File: src/rtl/reaction_game_ctrl.sv
// Reaction-time game controller: random wait, timed green phase, best score over ROUNDS.
// Optional: define FALSE_START_EN to add a FOUL state for hits during the wait.

module reaction_game_ctrl #(
  parameter int SCORE_W = 13,
  parameter int DELAY_W = 10,
  parameter int ROUNDS  = 4
) (
  input  logic               Clock,
  input  logic               CLRN,
  input  logic               tick,
  input  logic               buttonStart,
  input  logic               buttonHit,
  input  logic               buttonReset,
  input  logic [DELAY_W-1:0] delaySeed,
  output logic               RedLed,
  output logic               ledGreen,
  output logic [SCORE_W-1:0] DisplayScore,
  output logic [1:0]         DisplayScoreControl,
  output logic [3:0]         roundNum,
  output logic               done
);

`ifdef FALSE_START_EN
  typedef enum logic [2:0] {
    S_IDLE, S_WAIT, S_GO, S_RESULT, S_DONE, S_FOUL
  } state_e;
`else
  typedef enum logic [2:0] {
    S_IDLE, S_WAIT, S_GO, S_RESULT, S_DONE
  } state_e;
`endif

  localparam logic [3:0]         ROUNDS_L = 4'(ROUNDS);
  localparam logic [DELAY_W-1:0] D_ONE    = DELAY_W'(1);

  state_e             state_q, state_d;
  logic [SCORE_W-1:0] score_q, score_d;
  logic [SCORE_W-1:0] best_q, best_d;
  logic [SCORE_W-1:0] cap;
  logic [DELAY_W-1:0] delay_q, delay_d;
  logic [3:0]         round_q, round_d;
  logic               st_prev_q, hit_prev_q;
  logic               st_arm_q, hit_arm_q;
  logic               start_e, hit_e, sat;
  logic               go_wait, go_result;

  // arm bits block an edge from a button already held at reset release
  assign start_e  = buttonStart & ~st_prev_q & st_arm_q;
  assign hit_e    = buttonHit & ~hit_prev_q & hit_arm_q;
  assign sat      = &score_q;
  assign roundNum = round_q;

  always_ff @(posedge Clock or negedge CLRN) begin
    if (!CLRN) begin
      state_q    <= S_IDLE;
      score_q    <= '0;
      best_q     <= '1;
      delay_q    <= '0;
      round_q    <= '0;
      st_prev_q  <= 1'b0;
      hit_prev_q <= 1'b0;
      st_arm_q   <= 1'b0;
      hit_arm_q  <= 1'b0;
    end else if (buttonReset) begin
      state_q    <= S_IDLE;
      score_q    <= '0;
      best_q     <= '1;
      delay_q    <= '0;
      round_q    <= '0;
      st_prev_q  <= 1'b0;
      hit_prev_q <= 1'b0;
      st_arm_q   <= 1'b0;
      hit_arm_q  <= 1'b0;
    end else begin
      state_q    <= state_d;
      score_q    <= score_d;
      best_q     <= best_d;
      delay_q    <= delay_d;
      round_q    <= round_d;
      st_prev_q  <= buttonStart;
      hit_prev_q <= buttonHit;
      st_arm_q   <= st_arm_q | ~buttonStart;
      hit_arm_q  <= hit_arm_q | ~buttonHit;
    end
  end

  always_comb begin
    state_d             = state_q;
    score_d             = score_q;
    best_d              = best_q;
    delay_d             = delay_q;
    round_d             = round_q;
    cap                 = score_q;
    go_wait             = 1'b0;
    go_result           = 1'b0;
    RedLed              = 1'b0;
    ledGreen            = 1'b0;
    DisplayScore        = '0;
    DisplayScoreControl = 2'b00;
    done                = 1'b0;
    unique case (state_q)
      S_IDLE: begin
        if (start_e) go_wait = 1'b1;
      end
      S_WAIT: begin
        RedLed = 1'b1;
        if (tick) begin
          delay_d = delay_q - 1'b1;
          if (delay_q <= D_ONE) state_d = S_GO;
        end
`ifdef FALSE_START_EN
        if (hit_e && !start_e) state_d = S_FOUL;
`endif
      end
      S_GO: begin
        ledGreen     = 1'b1;
        DisplayScore = score_q;
        // a tick landing with the hit still counts
        if (tick && !sat) cap = score_q + 1'b1;
        score_d = cap;
        if (hit_e || sat) go_result = 1'b1;
      end
      S_RESULT: begin
        DisplayScore = score_q;
        if (start_e) begin
          if (round_q == ROUNDS_L) state_d = S_DONE;
          else go_wait = 1'b1;
        end
      end
      S_DONE: begin
        done                = 1'b1;
        DisplayScoreControl = 2'b01;
        DisplayScore        = best_q;
        if (start_e) begin
          round_d = '0;
          go_wait = 1'b1;
        end
      end
`ifdef FALSE_START_EN
      S_FOUL: begin
        RedLed              = 1'b1;
        ledGreen            = 1'b1;
        DisplayScoreControl = 2'b10;
        if (start_e) go_wait = 1'b1;
      end
`endif
      default: state_d = S_IDLE;
    endcase
    if (go_wait) begin
      state_d = S_WAIT;
      score_d = '0;
      delay_d = (delaySeed == '0) ? D_ONE : delaySeed;
    end
    if (go_result) begin
      state_d = S_RESULT;
      score_d = cap;
      round_d = round_q + 4'd1;
      if (cap < best_q) best_d = cap;
    end
  end

endmodule

File: config.mk
export PLATFORM = ihp-sg13g2
export DESIGN_NAME = reaction_game_ctrl
export DESIGN_NICKNAME = d
export VERILOG_FILES = /design/src/rtl/reaction_game_ctrl.sv
export SDC_FILE = /design/constraint.sdc
export NUM_CORES = 1
export LEC_CHECK = 0
export BUFFER_PORTS_ARGS = -buffer_cell sg13g2_buf_4
export CELL_PAD_IN_SITES_DETAIL_PLACEMENT = 1
export CELL_PAD_IN_SITES_GLOBAL_PLACEMENT = 1
export CORE_ASPECT_RATIO = 1.25
export CORE_MARGIN = 20
export CORE_UTILIZATION = 45
export DETAILED_ROUTE_END_ITERATION = 7
export GPL_TIMING_DRIVEN = 0
export MAX_ROUTING_LAYER = Metal4
export PLACE_DENSITY = 0.79
export SLEW_MARGIN = 5
export SYNTH_ARGS = -nofsm -noshare
export SYNTH_HDL_FRONTEND = slang
export SYNTH_SLANG_ARGS = --single-unit
File: constraint.sdc
create_clock -name Clock -period 3.61 [get_ports Clock]
set_input_delay 0.722 -clock Clock [delete_from_list [all_inputs] [get_ports Clock]]
set_output_delay 0.722 -clock Clock [all_outputs]
set_load 0.1 [all_outputs]
## Yosys cells after proc, flatten, opt, wreduce, memory -nomap -nowiden

Index checks and enable logic that the tools add are counted.

| storage, ports and cells | value |
|---|---|
| register bits after elaboration | 47 |
| input port bits | 16 |

| cells by class | value |
|---|---|
| reduce and logical (&&, ||, !) cells | 19 |
| magnitude comparators | 2 |
| $add $sub $neg | 3 |
| equal/unequal tests | 10 |
| muxes and demuxes | 40 |
| bitwise operators | 10 |

Operator list:

| cell | number |
|---|---|
| $mux 13 | 8 |
| $mux 10 | 5 |
| $pmux 13 s2 | 1 |
| $mux 3 | 7 |
| $ne 5x5->1 const B | 4 |
| $mux 4 | 4 |
| $add 13x1->13 const B | 1 |
| $lt 13x13->1 | 1 |
| $mux 1 | 13 |
| $reduce_and 13->1 | 1 |
| $reduce_bool 3->1 | 4 |
| $le 10x1->1 const B | 1 |
| $logic_not 10->1 | 1 |
| $sub 10x1->10 const B | 1 |
| $pmux 3 s3 | 1 |
| $eq 3x2->1 const B | 2 |
| $reduce_and 2->1 | 3 |
| $reduce_and 5->1 | 1 |
| $add 4x1->4 const B | 1 |
| $and 1x1->1 | 4 |
| $eq 4x3->1 const B | 1 |
| $ne 4x1->1 const B | 1 |
| $not 1->1 | 4 |
| $reduce_bool 2->1 | 2 |
| other kinds (10) | 12 |

## Logic depth before layout (Yosys ltp)

Gate-level depths: netlist (run 1).

| depth | value |
|---|---|
| word-level depth | 9 |
| mapped depth | 12 |

## Least setup slack after synthesis (run 1)

OpenSTA, ideal clock, no wires.

| timing path | value |
|---|---|
| kind | input-to-reg |
| start | in tick |
| end | reg best_q[3] |
| path slack | 1342 ps |
| buffers on the path | 2 |
| library setup time | 122 ps |
| data required time | 3488 ps |
| stages on the path | 10 |
| data arrival time | 2146 ps |
| cells stage by stage | nand2b_1 -> nor4_1 -> mux2_1 -> a221oi_1 -> o21ai_1 -> and4_1 -> a221oi_1 -> buf_4 -> buf_16 -> mux2_1 |

| on the way | value |
|---|---|
| word-level cells in the longest chain between the ends | 6 |
| elaborated cells between the ends (all ways) | 9 |
| those cells by class | 1 x order compare; 5 x mux; 3 x reduce/logical |

RTL lines:

| item | line | RTL |
|---|---|---|
| start: declaration | 11 | `input logic tick,` |
| $logic_and 1x1->1 * | 120 | `if (tick && !sat) cap = score_q + 1'b1;` |
| $mux 13 * | 120 |  |
| $mux 13 * | 102 | `unique case (state_q)` |
| $lt 13x13->1 / $mux 13 (equally long branches) | 159 | `if (cap < best_q) best_d = cap;` |
| $reduce_bool 2->1 (no source line) / $mux 13 (equally long branches) | -- |  |
| $reduce_and 2->1 (no source line) / $mux 13 (equally long branches) | -- |  |
| end signal: assignment | 78 | `best_q <= best_d;` |
| end: declaration | 39 | `logic [SCORE_W-1:0] best_q, best_d;` |

Mark *: on every way between the ends. The rest lies on a longest branch, timed or not. The select of a mux whose other input is x is not followed.
A chain may end at the register's enable or synchronous reset.

## Worst setup path in the final report (run 1)

| timing path | value |
|---|---|
| start | in tick |
| end | reg best_q[11] |

The elaborated chain is that of the path after synthesis.

==> flow_summary.json, run 1 <==
{
  "synth_cells": 396,
  "cp-start-kind": "input pin",
  "critPathKind": "in2reg",
  "synth_top_cell_by_area": "dfrbpq_1",
  "yosysMostFrequentCell": "nor2_1",
  "min_path_type": "reg2reg",
  "vias": 3072,
  "grt_pass1_wl_mm": 21.5,
  "routed-wl-metal3_mm": 5.52,
  "p_total_uw": 1020,
  "synth.distinct_cells": 33,
  "ys_seq_elements": 47,
  "slew_violations": 0,
  "power.density_nw_per_um2": 156,
  "core_area_sq_um": 12100,
  "nets": 488,
  "path_clk_slew_ns": 0.04,
  "tightest_slew_ns": 0.479,
  "crit_path_end_kind": "register",
  "finClkSkew_ns": 0.00800,
  "antenna_found_initial": 0,
  "syn2layout_area_growth_pct": 15.3,
  "firstDrtPassIters": 4,
  "syn_nets": 412,
  "routed_wl_mm": 13.3,
  "fp.dieW_um": 141,
  "drtAntennaViolNets": 0,
  "start_util_pct": 46.9,
  "netlist.area_leader.share_pct": 40.5,
  "num_rows": 32,
  "path_common_cell": "nand4_1",
  "setup_viol_count_final": 0,
  "drive_gt1_share_pct": 11.9,
  "arrival_ns": 2.93,
  "grt_pass1_vias": 3226,
  "detail_route.wl_per_cell_um": 28.3,
  "leakage_uw": 0.334,
  "portBuffers": 36,
  "ys.flop_type": "dfrbpq_1",
  "clkSinkCount": 47,
  "route.metal4.wl_um": 452,
  "synthTopCellsByArea": "dfrbpq_1, nor2_1, o21ai_1",
  "maxCapViolCount": 0,
  "viasPerCell": 6.52,
  "relSlewSlack_pct": 80.9,
  "cts_resized": 0,
  "antenna_cells": 0,
  "grt.total_usage_pct": 11.3,
  "overflow": 0,
  "critical_path.max_stage_delay_ns": 0.31,
  "rsz0062_at_grt": "no",
  "numCtsBuffers": 9,
  "yosysSeqAreaShare_pct": 40.5,
  "ys_warn_count": 1,
  "root_buffer": "buf_4",
  "cts.hold.buffers_added": 0,
  "drc_errors": 0,
  "ios": 38,
  "grt_max_degree": 9,
  "syn_area_per_cell_sq_um": 14.4,
  "crit_family": "simple AND/OR/NAND/NOR gates",
  "die_h_um": 166,
  "finalCritPeriodShare_pct": 77.8,
  "peakVddDrop_uv": 1560,
  "htreeDepth": 3,
  "taps": 0,
  "die_area_sq_um": 23300,
  "cp_slowest_cell": "nor4_2",
  "final_hold_viol_count": 0,
  "drv_fanout": 0,
  "status": "finished, final reports clean",
  "synth_commonest_cells": "nor2_1, dfrbpq_1, nand2_1, o21ai_1, nor2b_1",
  "hpwl_mm": 10.8,
  "critical_path_required_ns": 3.73,
  "clock_path_buffers": 2,
  "fmax_mhz": 356,
  "path_cells": "buf_4 -> nand2b_1 -> nor4_2 -> nand4_1 -> nand4_1 -> nand4_1 -> and4_1 -> a221oi_1 -> buf_4 -> buf_16 -> buf_1 -> mux2_1",
  "cp_max_fo": 8,
  "gp_congestion": 0.632,
  "fill_cells": 869,
  "critPathBufInv": 4,
  "metal2_length_mm": 7.36,
  "syn_area_sq_um": 5690,
  "utilization_pct": 54.1,
  "cts_setup_buffers": 0,
  "tns_ns": 0,
  "insertion_delay_ns": 0.24,
  "drt_iter0_drc": 168,
  "min_period_ns": 2.81,
  "cts_tree": "built"
}
-- cell families (layout without fill, tap and decap cells) --
family,after synthesis,in the layout,synth area share [%]
flip-flops,47,47,40.5
multiplexers,16,16,5.10
XOR/XNOR,11,11,2.81
other,1,1,0.128
buffers and inverters,42,117,6.41
AND/OR/NAND/NOR,207,207,32.8
AO/OA/AOI/OAI,72,72,12.2
-- cell usage in the layout, fill, tap and decap left out, types with 7 or more instances in the layout --
cell,count
nand3_1,15
nor2_1,49
nand2b_1,14
and4_1,7
buf_4,47
o21ai_1,34
a21oi_1,23
and2_1,15
mux2_1,16
nand2_1,34
a22oi_1,9
buf_1,44
nand4_1,17
nor3_1,9
inv_1,19
nor4_1,11
nor2b_1,24
dfrbpq_1,47
xnor2_1,9
-- flip-flops by register name, summed over array words and instances (netlist names) --
register	flops
roundNum	4
delay_q	10
best_q	13
st_arm_q	1
state_q	3
st_prev_q	1
hit_arm_q	1
hit_prev_q	1
score_q	13
-- where the power goes --
group          switching [uW]  internal, uW  total, uW
clock                     122          92.7        215
combinational            52.6          31.3       84.0
sequential               4.82           717        721
total                     179           841       1020
-- worst paths after layout --
path	slack, ns	cells after the start	to	startpoint
worst min register to register	0.31	2	hit_arm_q	hit_arm_q
min in group asynchronous	0.79	2	score_q[9]	CLRN
max in group asynchronous	2.42	3	best_q[3]	CLRN
worst max register to register	0.93	14	best_q[11]	state_q[1]
worst min-delay path	0.31	2	hit_arm_q	hit_arm_q
worst max-delay path	0.80	12	best_q[11]	tick
-- per-layer routing --
metal	part of all wire, %	track usage, %
Metal4	3.4	0
Metal3	41	11.5
Metal5	0	-
Metal2	55	22.3
-- per-stage QoR --
stage                     setup WS [ns]  hold slack (ns)  cell area (sq um)  cells
after detailed placement          0.596            0.297               6420    461
after global placement            0.934            0.287               6210    432
after CTS                         0.840            0.311               6560    471
final                             0.801            0.312               6560    471
after floorplan                    1.34            0.274               5690    396
after global routing              0.673            0.328               6560    471
-- worst register-to-register path, stage delays in order, from the launching register on --
cell	delay [ns]
dfrbpq_1	0.20
buf_1	0.16
nor2b_1	0.14
buf_2	0.10
buf_1	0.18
nand4_1	0.21
nand2b_1	0.17
a21o_1	0.16
a221oi_1	0.14
nand4_1	0.16
a221oi_1	0.22
buf_4	0.18
buf_16	0.08
buf_1	0.24
mux2_1	0.23
-- layout make-up --
cell class | count | area (sq um) | area share, %
Inverter | 18 | 98.0 | 1.49
Buffer | 24 | 267 | 4.07
Multi-Input combinational cell | 306 | 3020 | 46.0
Tie cell | 1 | 7.26 | 0.111
Clock inverter | 1 | 5.44 | 0.0830
Clock buffer | 9 | 131 | 1.99
Sequential cell | 47 | 2300 | 35.1
Timing Repair Buffer | 65 | 733 | 11.2
Power figures use the tool's default switching activity.
==> inputs of run 2 (changes only) <==
Settings changed: ABC_AREA from default to 1, PLACE_DENSITY 0.79 to 0.81.
Clock period 3.61 ns to 2.9 ns, I/O delays scaled along.
==> run 2 against run 1 <==
- final area decreased by 9.9%
- combinational power rose to 2.7 times the previous value
- flip-flop and latch count did not move
- critical path type unchanged
- global-route usage is 0.43 points lower
- highest routed layer unchanged
- core utilization grew 0.78 points
- setup slack lost 0.50 ns
==> flow_summary.json, run 2 <==
{
  "cp_slowest_cell": "nor3_2",
  "fp.dieW_um": 135,
  "fin_ws_ns": 0.301,
  "path_common_cell": "nand2_1",
  "arrival_ns": 2.71,
  "synth_top_cell_by_area": "dfrbpq_1",
  "critPathKind": "in2reg",
  "fill_cells": 817,
  "die_area_sq_um": 21500,
  "core_area_sq_um": 10800,
  "critical_path.max_stage_delay_ns": 0.19,
  "antenna_found_initial": 0,
  "start_util_pct": 47.4,
  "hold_ws_ns": 0.298,
  "status": "finished, final reports clean",
  "grt_pass1_vias": 2902,
  "clkSinkCount": 47,
  "leakage_uw": 0.278,
  "critPathBufInv": 4,
  "tightest_slew_ns": 0.500,
  "grt.total_usage_pct": 10.9,
  "synthTopCellsByArea": "dfrbpq_1, nand2_1, nor2_1",
  "insertion_delay_ns": 0.23,
  "ys.flop_type": "dfrbpq_1",
  "cts_setup_buffers": 0,
  "min_period_ns": 2.60,
  "crit_path_end_kind": "register",
  "routed_wl_mm": 12.0,
  "clock_path_buffers": 2,
  "final_cell_mix": "nand2_1, inv_1, nor2_1",
  "r2r_slack_ns": 0.34,
  "slew_violations": 0,
  "final_hold_viol_count": 0,
  "yosysMostFrequentCell": "nand2_1",
  "rr_worst_depth": 18,
  "numCtsBuffers": 9,
  "num_rows": 30,
  "grt_max_degree": 9,
  "place_ws_ns": 0.105,
  "cts_tree": "built",
  "syn_area_sq_um": 5110,
  "cp_max_fo": 8,
  "overflow": 0,
  "power.density_nw_per_um2": 246,
  "hpwl_mm": 9.42,
  "path_clk_slew_ns": 0.04,
  "ys_warn_count": 1,
  "fmax_mhz": 385,
  "maxCapViolCount": 0,
  "taps": 0,
  "syn_nets": 402,
  "path_cells": "buf_4 -> inv_1 -> nor3_2 -> and2_1 -> nand2b_2 -> nor2_2 -> nand4_1 -> xnor2_1 -> nand2_1 -> o21ai_1 -> nor4_2 -> nand2_1 -> nand2_1 -> nand2_2 -> nand2_2 -> buf_8 -> buf_1 -> nand3_1 -> nand2_1",
  "crit_family": "simple AND/OR/NAND/NOR gates",
  "holdPathStages": 2,
  "syn2layout_area_growth_pct": 15.6,
  "drv_fanout": 0,
  "relSlewSlack_pct": 80.0,
  "min_path_type": "reg2reg",
  "cp-start-kind": "input pin",
  "netlist.area_leader.share_pct": 45.0,
  "synth_cells": 386,
  "drc_errors": 0,
  "reg2reg_from": "state_q[1]",
  "reg.largest.list": "best_q (13), score_q (13), delay_q (10)",
  "synth_commonest_cells": "nand2_1, inv_1, nor2_1",
  "firstDrtPassIters": 4,
  "detail_route.wl_per_cell_um": 26.5,
  "ys_seq_elements": 47,
  "critical_path_required_ns": 3.01,
  "root_buffer": "buf_4",
  "min_to": "best_q[3]",
  "drt_iter0_drc": 153,
  "cts_resized": 0,
  "final_common_cell": "nand2_1",
  "drive_gt1_share_pct": 12.2,
  "rsz0062_at_grt": "no",
  "vias": 2755,
  "finClkSkew_ns": 0.00645,
  "cts.hold.buffers_added": 0,
  "htreeDepth": 3,
  "setup_viol_count_final": 0,
  "drtAntennaViolNets": 0,
  "yosysSeqAreaShare_pct": 45.0,
  "nets": 469,
  "finalCritPeriodShare_pct": 89.6,
  "p_total_uw": 1450,
  "grt_pass1_wl_mm": 19.1,
  "syn_area_per_cell_sq_um": 13.2,
  "reg2reg_to": "best_q[5]",
  "portBuffers": 35,
  "peakVddDrop_uv": 4800,
  "tns_ns": 0,
  "antenna_cells": 0,
  "ios": 38,
  "synth.distinct_cells": 29,
  "worstHoldStart": "best_q[3]",
  "viasPerCell": 6.10,
  "die_h_um": 159,
  "gp_congestion": 0.611
}
## run 2: changes by cell type after synthesis, moves of 5 or more
cell	previous run	this run
nor4_1	11	3
buf_1	15	10
nand2b_1	14	6
and4_1	7	0
mux2_1	16	1
inv_1	18	61
nand2_1	34	68
and2_1	15	2
nor2b_1	24	4
## run 2: final cells by class
| type | instances | area, sq um | share of cell area [%] |
|---|---|---|---|
| buffer | 12 | 105 | 1.78 |
| clock buffer | 9 | 131 | 2.21 |
| clock inverter | 1 | 5.44 | 0.0921 |
| inverter | 62 | 343 | 5.80 |
| multi-input combinational | 264 | 2360 | 39.9 |
| sequential | 47 | 2300 | 39.0 |
| tie | 1 | 7.26 | 0.123 |
| timing repair buffer | 56 | 660 | 11.2 |
## run 2: stage by stage
stage,cells,util (%),instance area (sq um)
CTS,452,54.8,5910
global placement,421,52.2,5620
detailed placement,442,53.6,5770
finish,452,54.8,5910
global route,452,54.8,5910
floorplan,386,-,5110
## run 2: power breakdown
group          total (uW)  switching [uW]  internal (uW)
registers             959            24.4            934
logic                 230             153           76.8
clock network         263             147            115
## run 2: how the worst max path moves through the flow
stage | to | depth (start not counted) | slack, ns | start
finish | best_q[5] | 19 | 0.30 | tick
global route | best_q[12] | 24 | 0.10 | score_q[5]
floorplan | delay_q[7] | 9 | 0.78 | state_q[0]
detailed placement | best_q[12] | 19 | 0.11 | tick
CTS | best_q[12] | 19 | 0.33 | tick
global placement | best_q[4] | 15 | 0.31 | tick
## run 2: cell families (layout without fill, tap and decap cells)
kind of cell,count (synthesis),after routing,share of synthesized area [%]
xor+xnor,12,12,3.41
compound gates,64,64,12.0
simple gates,187,187,30.3
mux,1,1,0.355
other cells,1,1,0.142
buf+inv,74,140,8.77
flops,47,47,45.0
## run 2: per-layer routing
layer,vias up,wire length [um],global-route usage (%)
Metal1,1428,-,-
Metal2,1251,6940,22.1
Metal3,76,4650,10.6
Metal4,0,380,0
Metal5,-,0,-
## run 2: tightest hold or removal path: cells and delay by family, from the launching register on
family | cells | cell delay [ns]
flip-flops | 1 | 0.18
AND/OR/NAND/NOR | 2 | 0.08
==> inputs of run 3 (changes only) <==
Settings changed: REMOVE_ABC_BUFFERS from default to 1.
==> run 3 against run 2 <==
- first-iteration DRC count fell by 27%
- hold slack got worse by 0.0017 ns
- core utilization rose by 0.29 points
- maximum frequency fell by 2.0%
- clock-buffer cell count did not move
- sequential share of layout area fell by 0.20 points
- setup slack got worse by 0.053 ns
- via count rose by 0.11%
- global-route usage fell by 0.30 points
- combinational power barely moved
- clock power barely moved
==> flow_summary.json, run 3 (synthesized netlist as in run 2, its figures left out) <==
{
  "routed.top_layer": "Metal4",
  "critPathKind": "reg2reg",
  "routed_wl_mm": 11.6,
  "root_buffer": "buf_4",
  "cp_max_fo": 8,
  "metal2_length_mm": 6.41,
  "placed_area_sq_um": 5750,
  "syn2layout_area_growth_pct": 16.2,
  "htreeDepth": 3,
  "fmax_mhz": 377,
  "die_area_sq_um": 21500,
  "critical_path_required_ns": 3.01,
  "grt_max_degree": 9,
  "clkSinkCount": 47,
  "grt.total_usage_pct": 10.6,
  "setup_viol_count_final": 0,
  "portBuffers": 36,
  "hpwl_mm": 9.01,
  "insertion_delay_ns": 0.24,
  "clock_path_buffers": 2,
  "arrival_ns": 2.77,
  "overflow": 0,
  "crit_family": "simple AND/OR/NAND/NOR gates",
  "drc_errors": 0,
  "reg.largest.list": "best_q (13), score_q (13), delay_q (10)",
  "critPathBufInv": 5,
  "gp_congestion": 0.621,
  "vias": 2758,
  "peakVddDrop_uv": 1910,
  "fill_cells": 806,
  "core_area_sq_um": 10800,
  "hold_ws_ns": 0.296,
  "path_clk_slew_ns": 0.05,
  "ios": 38,
  "cp-start-kind": "register",
  "start_util_pct": 47.4,
  "post-place-cells": 440,
  "min_path_type": "reg2reg",
  "grt_pass1_wl_mm": 18.4,
  "path_common_cell": "buf_2",
  "finalCritPeriodShare_pct": 91.4,
  "fp.dieW_um": 135,
  "rsz0062_at_grt": "no",
  "relSlewSlack_pct": 87.8,
  "drtAntennaViolNets": 0,
  "min_period_ns": 2.65,
  "design_area_sq_um": 5940,
  "crit_path_end_kind": "register",
  "viasPerCell": 6.05,
  "antenna_found_initial": 0,
  "leakage_uw": 0.277,
  "worstHoldStart": "best_q[4]",
  "maxCapViolCount": 0,
  "reg2reg_from": "state_q[1]",
  "drv_fanout": 0,
  "critical_path.max_stage_delay_ns": 0.24,
  "drive_gt1_share_pct": 13.4,
  "taps": 0,
  "power.density_nw_per_um2": 245,
  "slew_violations": 0,
  "cp-startpoint": "state_q[1]",
  "cts_tree": "built",
  "route.metal4.wl_um": 408,
  "final_hold_viol_count": 0,
  "nets": 473,
  "cp_slowest_cell": "dfrbpq_1",
  "status": "finished, final reports clean",
  "drt_iter0_drc": 112,
  "final_common_cell": "nand2_1",
  "instances_no_fill": 456,
  "final_cell_mix": "nand2_1, inv_1, nor2_1",
  "die_h_um": 159,
  "cts.hold.buffers_added": 0,
  "antenna_cells": 0,
  "tightest_slew_ns": 0.305,
  "routed-wl-metal3_mm": 4.79,
  "firstDrtPassIters": 5,
  "num_rows": 30,
  "numCtsBuffers": 9,
  "finClkSkew_ns": 0.00462,
  "detail_route.wl_per_cell_um": 25.5,
  "grt_pass1_vias": 2840,
  "path_cells": "nand2_2 -> buf_2 -> buf_2 -> nor3_2 -> and2_1 -> nand2b_2 -> nor2_2 -> nand4_1 -> buf_1 -> nor2_1 -> xnor2_1 -> nand2_1 -> o21ai_1 -> a21oi_2 -> buf_2 -> nand2_2 -> buf_1 -> nand3_1 -> nand2_1",
  "tns_ns": 0
}
## run 3: final timing paths
| check | end | slack, ns | depth (start not counted) |
|---|---|---|---|
| max in group asynchronous | best_q[4] | 1.88 | 3 |
| worst max-delay path | best_q[9] | 0.25 | 19 |
| worst min register to register | best_q[4] | 0.30 | 2 |
| worst min-delay path | best_q[4] | 0.30 | 2 |
| min in group asynchronous | delay_q[9] | 0.68 | 2 |
| worst max register to register | best_q[9] | 0.25 | 19 |
## run 3: where the power goes
group | switching, uW | total [uW] | internal, uW
Clock | 150 | 265 | 115
Combinational | 152 | 232 | 79.7
Sequential | 24.0 | 958 | 934
## run 3: layout make-up
cell class | instances | area (sq um) | share of cell area (%)
multi-input cells | 264 | 2360 | 39.6
flip-flops and latches | 47 | 2300 | 38.8
repair buffers | 72 | 797 | 13.4
inverters | 62 | 343 | 5.77
clock buffers | 9 | 131 | 2.20
tie cells | 1 | 7.26 | 0.122
clock inverters | 1 | 5.44 | 0.0916
## run 3: routing by layer
layer	global-route usage [%]	up-vias
Metal2	20.8	1268
Metal5	-	-
Metal4	0	0
Metal3	10.9	57
Metal1	-	1433
## run 3: repair_timing
action	CTS	global route
hold endpoints to repair	0	0
resized for setup	0	7
endpoints found under the setup margin	0	21
setup buffers	0	6
## run 3: worst min-delay path, cell delays in order, from the launching register on
cell and delay (ns):
dfrbpq_1 0.18, nand3_1 0.04, nand2_1 0.04
## run 3: stage by stage
| stage | setup WS, ns | power [uW] | utilization [%] |
|---|---|---|---|
| floorplan | -0.848 | 1110 | - |
| global placement | 0.170 | 1180 | 51.3 |
| detailed placement | 0.0364 | 1200 | 53.3 |
| CTS | 0.0124 | 1460 | 54.6 |
| global route | 0.0421 | 1510 | 55.1 |
| finish | 0.248 | 1460 | 55.1 |
